$ cat src/rtl/hart_sequencer.sv
// Multi-cycle fetch/exec/mem/writeback sequencer for one hart; owns the PC and the shared memory port.
// Optional HART_SEQ_MISALIGN_TRAP_EN: a taken jump to a non-word-aligned target halts the hart.

package hart_seq_pkg;
   localparam int XLEN = 32;

   typedef enum logic [3:0] {
      OP_LUI,
      OP_AUIPC,
      OP_JAL,
      OP_JALR,
      OP_BRANCH,
      OP_LOAD,
      OP_STORE,
      OP_IMM,
      OP_REG,
      OP_FENCE,
      OP_SYSTEM,
      OP_UNKNOWN
   } opcode_t;
endpackage

module hart_sequencer
   import hart_seq_pkg::*;
#(
   parameter logic [XLEN-1:0] RESET_PC = 32'h0000_0000
) (
   input  logic            clk,
   input  logic            reset,
   output logic            mem_req,
   output logic            mem_we,
   output logic [XLEN-1:0] mem_addr,
   output logic [XLEN-1:0] mem_wdata,
   input  logic            mem_ready,
   input  logic [XLEN-1:0] mem_rdata,
   output logic [31:0]     instr_word,
   input  opcode_t         opcode,
   input  logic [XLEN-1:0] eff_addr,
   input  logic [XLEN-1:0] store_val,
   input  logic            store_enable,
   input  logic            rd_out_enable,
   input  logic            jump_enable,
   input  logic [XLEN-1:0] jump_target_addr,
   output logic [XLEN-1:0] load_val,
   output logic [XLEN-1:0] pc,
   output logic            rf_we,
   output logic            retire,
   output logic            halted
);

   typedef enum logic [2:0] {
      S_FETCH,
      S_EXEC,
      S_MEM,
      S_WB,
      S_HALT
   } state_t;

   state_t          state, state_next;
   logic [XLEN-1:0] pc_next;
   logic            fetch_done;
   logic            load_done;

   // NOTE: sequential state uses non-blocking assignments so every register samples pre-edge values.
   always_ff @(posedge clk) begin
      if (reset) begin
         state      <= S_FETCH;
         pc         <= RESET_PC;
         instr_word <= '0;
         load_val   <= '0;
      end else begin
         state <= state_next;
         pc    <= pc_next;
         if (fetch_done) instr_word <= mem_rdata;
         if (load_done)  load_val   <= mem_rdata;
      end
   end

   // NOTE: every signal gets a default first so no path through the case infers a latch.
   always_comb begin
      state_next = state;
      pc_next    = pc;
      mem_req    = 1'b0;
      mem_we     = 1'b0;
      mem_addr   = pc;
      mem_wdata  = '0;
      rf_we      = 1'b0;
      retire     = 1'b0;
      halted     = 1'b0;
      fetch_done = 1'b0;
      load_done  = 1'b0;

      case (state)
         S_FETCH: begin
            mem_req = 1'b1;
            if (mem_ready) begin
               fetch_done = 1'b1;
               state_next = S_EXEC;
            end
         end

         S_EXEC: begin
            if (opcode == OP_LOAD || opcode == OP_STORE) state_next = S_MEM;
            else if (opcode == OP_UNKNOWN)               state_next = S_HALT;
            else                                          state_next = S_WB;
         end

         S_MEM: begin
            mem_req   = 1'b1;
            mem_we    = store_enable;
            mem_addr  = eff_addr;
            mem_wdata = store_val;
            if (mem_ready) begin
               load_done  = (opcode == OP_LOAD);
               state_next = S_WB;
            end
         end

         S_WB: begin
`ifdef HART_SEQ_MISALIGN_TRAP_EN
            if (jump_enable && (jump_target_addr[1:0] != 2'b00)) begin
               state_next = S_HALT;
            end else begin
               rf_we      = rd_out_enable;
               retire     = 1'b1;
               pc_next    = jump_enable ? jump_target_addr : pc + XLEN'(4);
               state_next = S_FETCH;
            end
`else
            // Low target bits are dropped so the PC stays word aligned.
            rf_we      = rd_out_enable;
            retire     = 1'b1;
            pc_next    = jump_enable ? (jump_target_addr & ~XLEN'(3)) : pc + XLEN'(4);
            state_next = S_FETCH;
`endif
         end

         S_HALT: begin
            halted = 1'b1;
         end

         default: state_next = S_FETCH;
      endcase

      // Reset abandons any outstanding transfer in the same cycle it is asserted.
      if (reset) begin
         mem_req = 1'b0;
         rf_we   = 1'b0;
         retire  = 1'b0;
      end
   end

endmodule

$ cat config.mk
export PLATFORM = asap7
export DESIGN_NAME = hart_sequencer
export DESIGN_NICKNAME = d
export VERILOG_FILES = /design/src/rtl/hart_sequencer.sv
export SDC_FILE = /design/constraint.sdc
export NUM_CORES = 1
export LEC_CHECK = 0
export BUFFER_PORTS_ARGS = -buffer_cell BUFx2_ASAP7_75t_R
export CORE_ASPECT_RATIO = 0.9
export CORE_MARGIN = 0.5
export CORE_UTILIZATION = 30
export CORNER = TC
export DETAILED_ROUTE_END_ITERATION = 8
export GPL_TIMING_DRIVEN = 0
export PLACE_DENSITY = 0.62
export RECOVER_POWER = 100
export REMOVE_ABC_BUFFERS = 1
export SYNTH_ARGS = -nofsm -noshare
export SYNTH_HDL_FRONTEND = slang
export SYNTH_SLANG_ARGS = --single-unit
$ cat constraint.sdc
# times in ps, capacitances in fF
create_clock -name clk -period 375 [get_ports clk]
set_clock_uncertainty 10 [all_clocks]
set_input_delay 112.5 -clock clk [delete_from_list [all_inputs] [get_ports clk]]
set_output_delay 112.5 -clock clk [all_outputs]
set_load 0.5 [all_outputs]
==> flow_summary.yaml, run 1 <==
timing:
  setup_viol: 75
  finalHoldViolations: 0
  max_freq_mhz: 2421
  worst_hold_slack_ps: 57.91
  worst_slew_pin_slew_ps: 201.7
  finalWorstSetupSlack_ps: -38.01
  slew_violations: 0
  min_period_ps: 413.0
  timing.slew.headroom_pct: 36.98
  fin_crit_sh_pct: 110.1
  rsz0062_at_grt: "true"
clock_tree:
  cts_hold_buf: 0
  clockBufferDepth: 2
  worstSkewPairLatency_ps: 69
  cts_tree: "built"
  clock-sinks: 97
  cts-root-buf: "BUFx4"
  cts_inserted_buffers: 9
  clk_pin_slew_ps: 31
  htreeDepth: 3
power:
  power.switching_uw: 230.1
  peakVddDrop_mv: 2.095
  swShare_pct: 29.89
  power.density_mw_per_mm2: 6716
  fin_total_pwr_uw: 769.9
  p_comb_share_pct: 28.3
  p_leak_nw: 124.0
  p_int_uw: 539.6
  seqPwrFrac_pct: 44.4
  clock_power_share_pct: 27.3
min_path:
  worstHoldPathType: "primary input to flip-flop"
  hold_path_startpoint: "mem_ready"
finish:
  fillers: 1391
  drive_above_1_share_pct: 52.15
  synthToLayoutAreaGrowth_pct: 41.05
  postLayoutCoreUtil_pct: 43.10
  finalInstanceArea_um2: 114.6
  antenna_cells: 0
  nets: 1134
logic_synthesis:
  yosysMostFrequentCell: "INVx1"
  synthSimpleGateAreaFrac_pct: 24.70
  synth_seq_cells: 97
  synthTopCellsByArea: "DFFHQNx1 35%, AO21x1 9.8%, OA211x2 9.5%"
  synth_cell_type_count: 36
  async_flop_share_pct: 0
  netlist_instances: 704
  yosys.area_share.xor_xnor_pct: 0.1973
  synth_compound_area_share_pct: 28.11
  synth_fa_ha_area_share_pct: 0
  yosysTopAreaCellShare_pct: 34.80
  yosysTopAreaCell: "DFFHQNx1"
  synth_comb_area_leader: "compound AO/OA/AOI/OAI gates"
  yosysSeqAreaShare_pct: 34.80
  synth-warning-count: 1
  synthTopCellsByCount: "110 x INVx1, 97 x DFFHQNx1, 91 x AO21x1, 66 x OA211x2, 60 x BUFx2"
  netlist_area_um2: 81.27
  synth_ff_type: "DFFHQNx1"
  syn_avg_cell_area_um2: 0.1154
floorplan:
  initial_core_util_pct: 30.56
  design.core.area_um2: 265.9
  io_pins: 303
  die_w_um: 18.35
  fp.dieH_um: 16.61
  row_count: 57
  die_area_um2: 304.9
critical_path:
  cp_data_required_time_ps: 253
  worstReg2RegStart: "state[1]"
  startpoint: "state[2]"
  crit_chain: "NAND2x1, NOR2x2, BUFx6f, BUFx12f, BUFx12f, NOR2x2, AO21x1, BUFx3"
  slowest_delay_ps: 61
  cp_max_fo: 8
  arrival_ps: 291
  critPathSlowestCell: "DFFHQNx1"
  path_class: "flip-flop to output port"
  end_kind: "output port"
  worst_setup_path_start_kind: "flip-flop"
grt:
  overflow: 0
  grt_pass1_vias: 7051
  grt_use_total_pct: 9.009
  grt_pass1_wl_mm: 3.568
  grt_max_degree: 52
route:
  num_vias: 7512
  ant_nets: 0
  dr_wl_m3_mm: 1.018
  viasPerCell: 6.737
  drt-wirelength-per-cell_um: 2.071
  drtPass1Iterations: 4
  routed_wl_mm: 2.309
  drt-initial-drc-count: 141
  routed-wl-m4_um: 254
  drc: 0
  m2_length_um: 932
placed_design:
  hpwl_mm: 1.599
  place_congestion: 0.5527
  io_buffers: 298
  placed_area_um2: 104.0
status:
  failed_checks: "setup timing"
  status: "finished with violations"
run:
  cap_violations: 0
## layout make-up
cell class / count / area (um^2) / area share (%)
Multi-Input combinational cell: 432 / 45.42 / 39.62
Timing Repair Buffer: 344 / 29.83 / 26.02
Sequential cell: 97 / 28.30 / 24.69
Inverter: 110 / 4.986 / 4.350
Tap cell: 114 / 3.324 / 2.900
Clock buffer: 11 / 1.473 / 1.285
Clock inverter: 5 / 1.210 / 1.056
Tie cell: 2 / 0.08748 / 0.07632
## worst paths after layout
| check | endpoint | slack, ps | depth (start not counted) |
|---|---|---|---|
| min | state[0] | 58 | 2 |
| max | mem_addr[27] | -38 | 8 |
| max reg2reg | instr_word[25] | -16 | 10 |
| min reg2reg | pc[16] | 68 | 1 |
## sequential cells by signal (all words and copies together), names as in the netlist
| register | flops |
|---|---|
| instr_word | 32 |
| load_val | 32 |
| pc | 30 |
| state | 3 |
## worst max-delay path: cells and delay by family (launching register included)
family,cells,cell delay [ps]
flops,1,61
buf+inv,4,81
simple gates,3,56
compound gates,1,17
## layout by cell type, fill, tap and decap left out, types with 8 or more instances in the layout
master,n
AND2x2,26
AND2x4,14
AND3x1,8
AO21x1,91
AOI21x1,12
BUFx12f,11
BUFx2,264
BUFx3,45
BUFx4,9
BUFx6f,20
DFFHQNx1,96
INVx1,107
NAND2x1,48
NOR2x1,17
NOR2x2,18
OA211x2,66
OA21x2,19
OAI21x1,9
OR3x1,29
OR4x1,22
## layer usage
metal,GRT usage [%],up-vias,share of wire (%)
M7,0,-,0
M6,0,0,0
M5,2.753,2,4.5
M4,4.437,173,11
M3,16.45,519,44
M2,20.74,3849,40
M1,-,2969,-
## power by group through the flow
stage,sequential [mW],clock [mW],combinational [mW]
after floorplan,0.354,0,0.0973
after global placement,0.356,0,0.174
after detailed placement,0.356,0,0.178
after CTS,0.342,0.214,0.215
after global routing,0.343,0.222,0.228
final,0.342,0.210,0.218
## per-stage QoR
step / setup TNS (ps) / worst slack, ps / std cells
3_3_place_gp: -53975 / -568.6 / 1052
2_1_floorplan: -29631 / -350.6 / 640
5_1_grt: -2996 / -53.02 / 1115
3_5_place_dp: -9148 / -164.3 / 1066
6_report: -1836 / -38.01 / 1115
4_1_cts: -2260 / -47.16 / 1109
## kinds of logic after synthesis
family / after synthesis
AOI/OAI and AO/OA: 216
xor gates and xnor gates: 1
buffers and inverters: 175
DFF: 97
other: 1
and+or+nand+nor: 214
## timing repair
item | CTS | global route
setup buffers | 22 | 12
pin swaps | 7 | 13
gates resized for setup | 107 | 31
cloned | 6 | 0
endpoints found under the setup margin | 125 | 73
Power figures use the tool's default switching activity.
==> run 2, diff against run 1 <==
--- a/config.mk
+++ b/config.mk
@@ -5,7 +5,7 @@
 export SDC_FILE = /design/constraint.sdc
 export NUM_CORES = 1
 export LEC_CHECK = 0
-export BUFFER_PORTS_ARGS = -buffer_cell BUFx2_ASAP7_75t_R
+export BUFFER_PORTS_ARGS = -buffer_cell BUFx4_ASAP7_75t_R
 export CORE_ASPECT_RATIO = 0.9
 export CORE_MARGIN = 0.5
 export CORE_UTILIZATION = 30
==> flow_summary.yaml, run 2 (synthesis results as in run 1) <==
status:
  status: "finished with violations"
  failed_checks: "setup timing"
floorplan:
  die_w_um: 18.35
  fp.dieH_um: 16.61
  initial_core_util_pct: 30.56
  design.core.area_um2: 265.9
  die_area_um2: 304.9
  io_pins: 303
  row_count: 57
finish:
  fin_cells: 1117
  drive_above_1_share_pct: 52.94
  antenna_cells: 0
  fillers: 1392
  most-common-layout-cells: "266 x BUFx4, 107 x INVx1, 95 x DFFHQNx1"
  synthToLayoutAreaGrowth_pct: 52.82
  largestRegisters: "instr_word x32, load_val x32, pc x30"
  multiInputGateArea_um2: 45.85
  nets: 1136
  regArea_um2: 28.31
  final_common_cell: "BUFx4"
clock_tree:
  cts_tree: "built"
  clk_pin_slew_ps: 33
  clock-sinks: 97
  htreeDepth: 3
  clockBufferDepth: 2
  worstSkewPairLatency_ps: 69
  cts_inserted_buffers: 9
  cts-root-buf: "BUFx4"
min_path:
  worstHoldPathType: "primary input to flip-flop"
timing:
  finalWorstSetupSlack_ps: -46.45
  timing.slew.headroom_pct: 45.58
  min_period_ps: 421.5
  setup_viol: 67
  rsz0062_at_grt: "true"
  max_freq_mhz: 2373
  fin_crit_sh_pct: 112.4
  finalHoldViolations: 0
  worst_slew_pin_slew_ps: 174.1
  slew_violations: 0
critical_path:
  cp_data_required_time_ps: 253
  end_kind: "output port"
  worst_setup_path_start_kind: "flip-flop"
  cp_max_fo: 7
  crit_chain: "NAND2x1, NOR2x2, BUFx12f, BUFx12f, NOR2x2, AO21x1, BUFx4f"
  critPathSlowestCell: "DFFHQNx1"
  crit_buf_inv: 3
  path_class: "flip-flop to output port"
  path_delay_family: "buffers and inverters"
  arrival_ps: 299
  slowest_delay_ps: 63
power:
  power.density_mw_per_mm2: 6483
  seqPwrFrac_pct: 42.5
  clock_power_share_pct: 25.9
  fin_total_pwr_uw: 805.1
  power.switching_uw: 231.6
  p_leak_nw: 146.6
  peakVddDrop_mv: 2.282
  swShare_pct: 28.77
  p_comb_share_pct: 31.6
  p_int_uw: 573.4
grt:
  grt_pass1_vias: 7133
  overflow: 0
  grt_max_degree: 47
  grt_pass1_wl_mm: 3.622
  grt_use_total_pct: 9.175
route:
  viasPerCell: 6.720
  drt-initial-drc-count: 137
  routed_wl_mm: 2.359
  ant_nets: 0
  num_vias: 7506
  drt-wirelength-per-cell_um: 2.112
  drc: 0
  drtPass1Iterations: 2
placed_design:
  dp.cells: 1066
  io_buffers: 298
  hpwl_mm: 1.643
  place_congestion: 0.5482
run:
  cap_violations: 0
run 2: cell types whose count changed in the layout (fill, tap and decap cells not counted), moves of 2 or more:
| cell | delta |
|---|---|
| NOR2x1 | -4 |
| AND2x4 | +3 |
| BUFx4f | +24 |
| AND2x2 | -3 |
| NOR2x2 | +4 |
| BUFx6f | +10 |
| BUFx3 | -28 |
| INVx5 | +2 |
| BUFx4 | +257 |
| BUFx2 | -263 |
run 2: path summary, 6_finish.rpt:
path | from | cells after the start | slack [ps] | endpoint
max | state[0] | 7 | -46 | mem_addr[7]
min | reset | 2 | 50 | pc[6]
max reg2reg | pc[3] | 5 | 8 | pc[30]
min reg2reg | state[2] | 2 | 70 | state[1]
run 2: power groups by stage:
stage,Clock [mW],Sequential [mW],Combinational (mW)
floorplan,0,0.354,0.0973
global placement,0,0.356,0.206
detailed placement,0,0.356,0.210
CTS,0.213,0.342,0.249
global route,0.223,0.343,0.265
finish,0.209,0.342,0.254
run 2: timing repair:
action	CTS	global route
setup endpoints to repair	111	70
gates cloned	7	3
endpoints found under the hold margin	0	0
setup buffers	23	4
hold buffers	0	0
pin swaps	9	12
resized for setup	114	40
run 2: final cells by class:
class                           count  share of cell area [%]
Clock inverter                      5                  0.8335
Clock buffer                       11                   1.186
Timing Repair Buffer              346                   31.53
Multi-Input combinational cell    432                   36.92
Sequential cell                    97                   22.80
Tap cell                          114                   2.677
Tie cell                            2                 0.07044
Inverter                          110                   3.980
run 2: stage by stage:
step	instance area (um^2)	hold slack [ps]	TNS (ps)	worst slack, ps	util (%)
after floorplan	76.27	54.64	-29631	-350.6	-
after global placement	110.0	59.52	-52530	-569.8	41.37
after detailed placement	112.8	58.96	-8301	-163.4	42.42
after CTS	122.6	47.97	-2679	-47.36	46.10
after global routing	124.2	46.73	-3164	-56.37	46.70
final	124.2	49.53	-2452	-46.45	46.70
run 2: per-layer routing:
layer,up-vias,wire length [um],track usage (%)
M3,499,1038,16.80
M7,-,0,0
M4,165,260,4.680
M1,2973,-,-
M5,2,102,2.526
M2,3867,958,21.15
M6,0,0,0
run 2: worst reg2reg max path, stage delays in order, from the launching register on:
cell      delay, ps
DFFHQNx1         79
OR5x2            80
OR4x2            74
OR3x2            53
NAND3x1          22
AND4x2           40
==> run 3, diff against run 2 <==
--- a/config.mk
+++ b/config.mk
@@ -5,6 +5,7 @@
 export SDC_FILE = /design/constraint.sdc
 export NUM_CORES = 1
 export LEC_CHECK = 0
+export ABC_AREA = 1
 export BUFFER_PORTS_ARGS = -buffer_cell BUFx4_ASAP7_75t_R
 export CORE_ASPECT_RATIO = 0.9
 export CORE_MARGIN = 0.5
@@ -15,6 +16,8 @@
 export PLACE_DENSITY = 0.62
 export RECOVER_POWER = 100
 export REMOVE_ABC_BUFFERS = 1
+export SKIP_CTS_REPAIR_TIMING = 1
+export SKIP_LAST_GASP = 1
 export SYNTH_ARGS = -nofsm -noshare
 export SYNTH_HDL_FRONTEND = slang
 export SYNTH_SLANG_ARGS = --single-unit
==> flow_summary.yaml, run 3 <==
status:
  status: "finished with violations"
  failed_checks: "setup timing"
clock_tree:
  cts_tree: "built"
  htreeDepth: 3
  clockBufferDepth: 2
  clk_pin_slew_ps: 33
  cts-root-buf: "BUFx4"
  cts_inserted_buffers: 9
  worstSkewPairLatency_ps: 69
  clock-sinks: 97
floorplan:
  design.core.area_um2: 286.5
  row_count: 59
  fp.dieH_um: 17.24
  die_area_um2: 328.3
  die_w_um: 19.04
  io_pins: 303
  initial_core_util_pct: 30.69
grt:
  grt_pass1_wl_mm: 3.626
  overflow: 0
  grt_max_degree: 35
  grt_pass1_vias: 6987
  grt_use_total_pct: 8.689
logic_synthesis:
  synth_fa_ha_area_share_pct: 0
  netlist_area_um2: 87.90
  yosysTopAreaCellShare_pct: 32.18
  synthTopCellsByArea: "DFFHQNx1 32%, NAND2x1 12%, OA211x2 8.8%"
  synth_ff_type: "DFFHQNx1"
  netlist_instances: 795
  syn_avg_cell_area_um2: 0.1106
  synth_compound_area_share_pct: 24.18
  synth_comb_area_leader: "simple AND/OR/NAND/NOR gates"
  synth_cell_type_count: 30
  yosysMostFrequentCell: "INVx1"
  yosys.area_share.xor_xnor_pct: 0.3649
  yosysSeqAreaShare_pct: 32.18
  synth-warning-count: 1
  async_flop_share_pct: 0
  synthSimpleGateAreaFrac_pct: 31.30
  yosysTopAreaCell: "DFFHQNx1"
  synth_seq_cells: 97
  synthTopCellsByCount: "146 x INVx1, 124 x NAND2x1, 97 x DFFHQNx1, 81 x NOR2x1, 66 x OA211x2"
critical_path:
  timing.rr.end: "load_val[21]"
  reg2regPathDepth: 9
  rrSetupSlack_ps: 22
  end_kind: "output port"
  slowest_delay_ps: 73
  cp_max_fo: 8
  critPathSlowestCell: "DFFHQNx2"
  worstReg2RegStart: "state[2]"
  cp_data_required_time_ps: 253
  arrival_ps: 301
  worst_setup_path_start_kind: "flip-flop"
  path_class: "flip-flop to output port"
  crit_chain: "NAND2x2, NOR2x2, BUFx16f, BUFx16f, NOR2x2, AO21x1, BUFx4f"
finish:
  fillers: 1457
  drive_above_1_share_pct: 49.10
  final_common_cell: "BUFx4"
  most-common-layout-cells: "287 x BUFx4, 142 x INVx1, 123 x NAND2x1"
  synthToLayoutAreaGrowth_pct: 47.57
  finalInstanceArea_um2: 129.7
  antenna_cells: 0
  regArea_um2: 28.31
  nets: 1246
  largestRegisters: "instr_word x32, load_val x32, pc x30"
  multiInputGateArea_um2: 50.65
  fin_cells: 1230
power:
  p_comb_share_pct: 29.6
  fin_total_pwr_uw: 728.4
  seqPwrFrac_pct: 45.6
  p_leak_nw: 146.1
  power.switching_uw: 216.6
  p_int_uw: 511.7
  peakVddDrop_mv: 1.942
  power.density_mw_per_mm2: 5616
  clock_power_share_pct: 24.8
  swShare_pct: 29.73
placed_design:
  placed_area_um2: 120.9
  dp.cells: 1172
  io_buffers: 298
  place_congestion: 0.5614
  hpwl_mm: 1.897
  pre_cts_ws_ps: -133.2
timing:
  max_freq_mhz: 2364
  finalHoldViolations: 0
  fin_crit_sh_pct: 112.8
  timing.slew.headroom_pct: 54.14
  worst_hold_slack_ps: 60.13
  min_period_ps: 423.1
  worst_slew_pin_slew_ps: 146.8
  setup_viol: 67
  finalWorstSetupSlack_ps: -48.08
  rsz0062_at_grt: "true"
  slew_violations: 0
route:
  num_vias: 7747
  drtPass1Iterations: 4
  drc: 0
  drt-wirelength-per-cell_um: 2.091
  drt-initial-drc-count: 83
  viasPerCell: 6.298
  ant_nets: 0
  routed_wl_mm: 2.572
min_path:
  hold_path_startpoint: "jump_target_addr[15]"
  whs_path_depth: 3
  worstHoldPathType: "primary input to flip-flop"
  holdPathEnd: "pc[15]"
run:
  cap_violations: 0
run 3: logic make-up (layout without fill, tap and decap cells):
kind of cell,count (synthesis),after routing
and+or+nand+nor,300,303
buffers and inverters,199,512
AOI/OAI and AO/OA,196,196
DFF,97,97
xor gates and xnor gates,2,2
other,1,2
run 3: layer usage:
metal | GRT usage, % | vias to the layer above | wire [um]
M1 | - | 3119 | -
M2 | 18.62 | 3991 | 956
M3 | 16.02 | 517 | 1161
M4 | 6.268 | 114 | 388
M5 | 1.971 | 6 | 65
M6 | 0 | 0 | 0
M7 | 0 | - | 0
run 3: how the worst max path moves through the flow:
stage,slack [ps],endpoint,start,cells past startpoint
after floorplan,-137,load_val[0],state[2],4
after global placement,-248,rf_we,reset,4
after detailed placement,-133,pc[16],state[0],8
after CTS,-138,pc[16],state[0],8
after global routing,-60,mem_addr[20],state[2],7
final,-48,mem_addr[20],state[2],7
run 3: layout make-up:
type / instances / area share, %
clock buffers: 9 / 0.7081
well taps: 118 / 2.653
inverters: 146 / 5.024
repair buffers: 351 / 29.65
multi-input cells: 501 / 39.05
tie cells: 2 / 0.06744
flip-flops and latches: 97 / 21.83
clock inverters: 6 / 1.023
run 3: per-stage QoR:
step | utilization (%) | setup TNS [ps]
after floorplan | - | -9255
after global placement | 41.09 | -23188
after detailed placement | 42.19 | -3648
after CTS | 42.97 | -8869
after global routing | 45.28 | -3388
final | 45.28 | -2572
run 3: worst max-delay path, delay by kind of cell, from the launching register on:
kind / cells / cell delay (ps)
flops: 1 / 73
buf+inv: 3 / 73
simple gates: 3 / 56
compound gates: 1 / 20
run 3: power by group through the flow:
| stage | Sequential, mW | Combinational, mW | Clock, mW |
|---|---|---|---|
| after floorplan | 0.345 | 0.0822 | 0 |
| after global placement | 0.346 | 0.182 | 0 |
| after detailed placement | 0.346 | 0.189 | 0 |
| after CTS | 0.332 | 0.189 | 0.185 |
| after global routing | 0.333 | 0.225 | 0.192 |
| final | 0.332 | 0.215 | 0.181 |
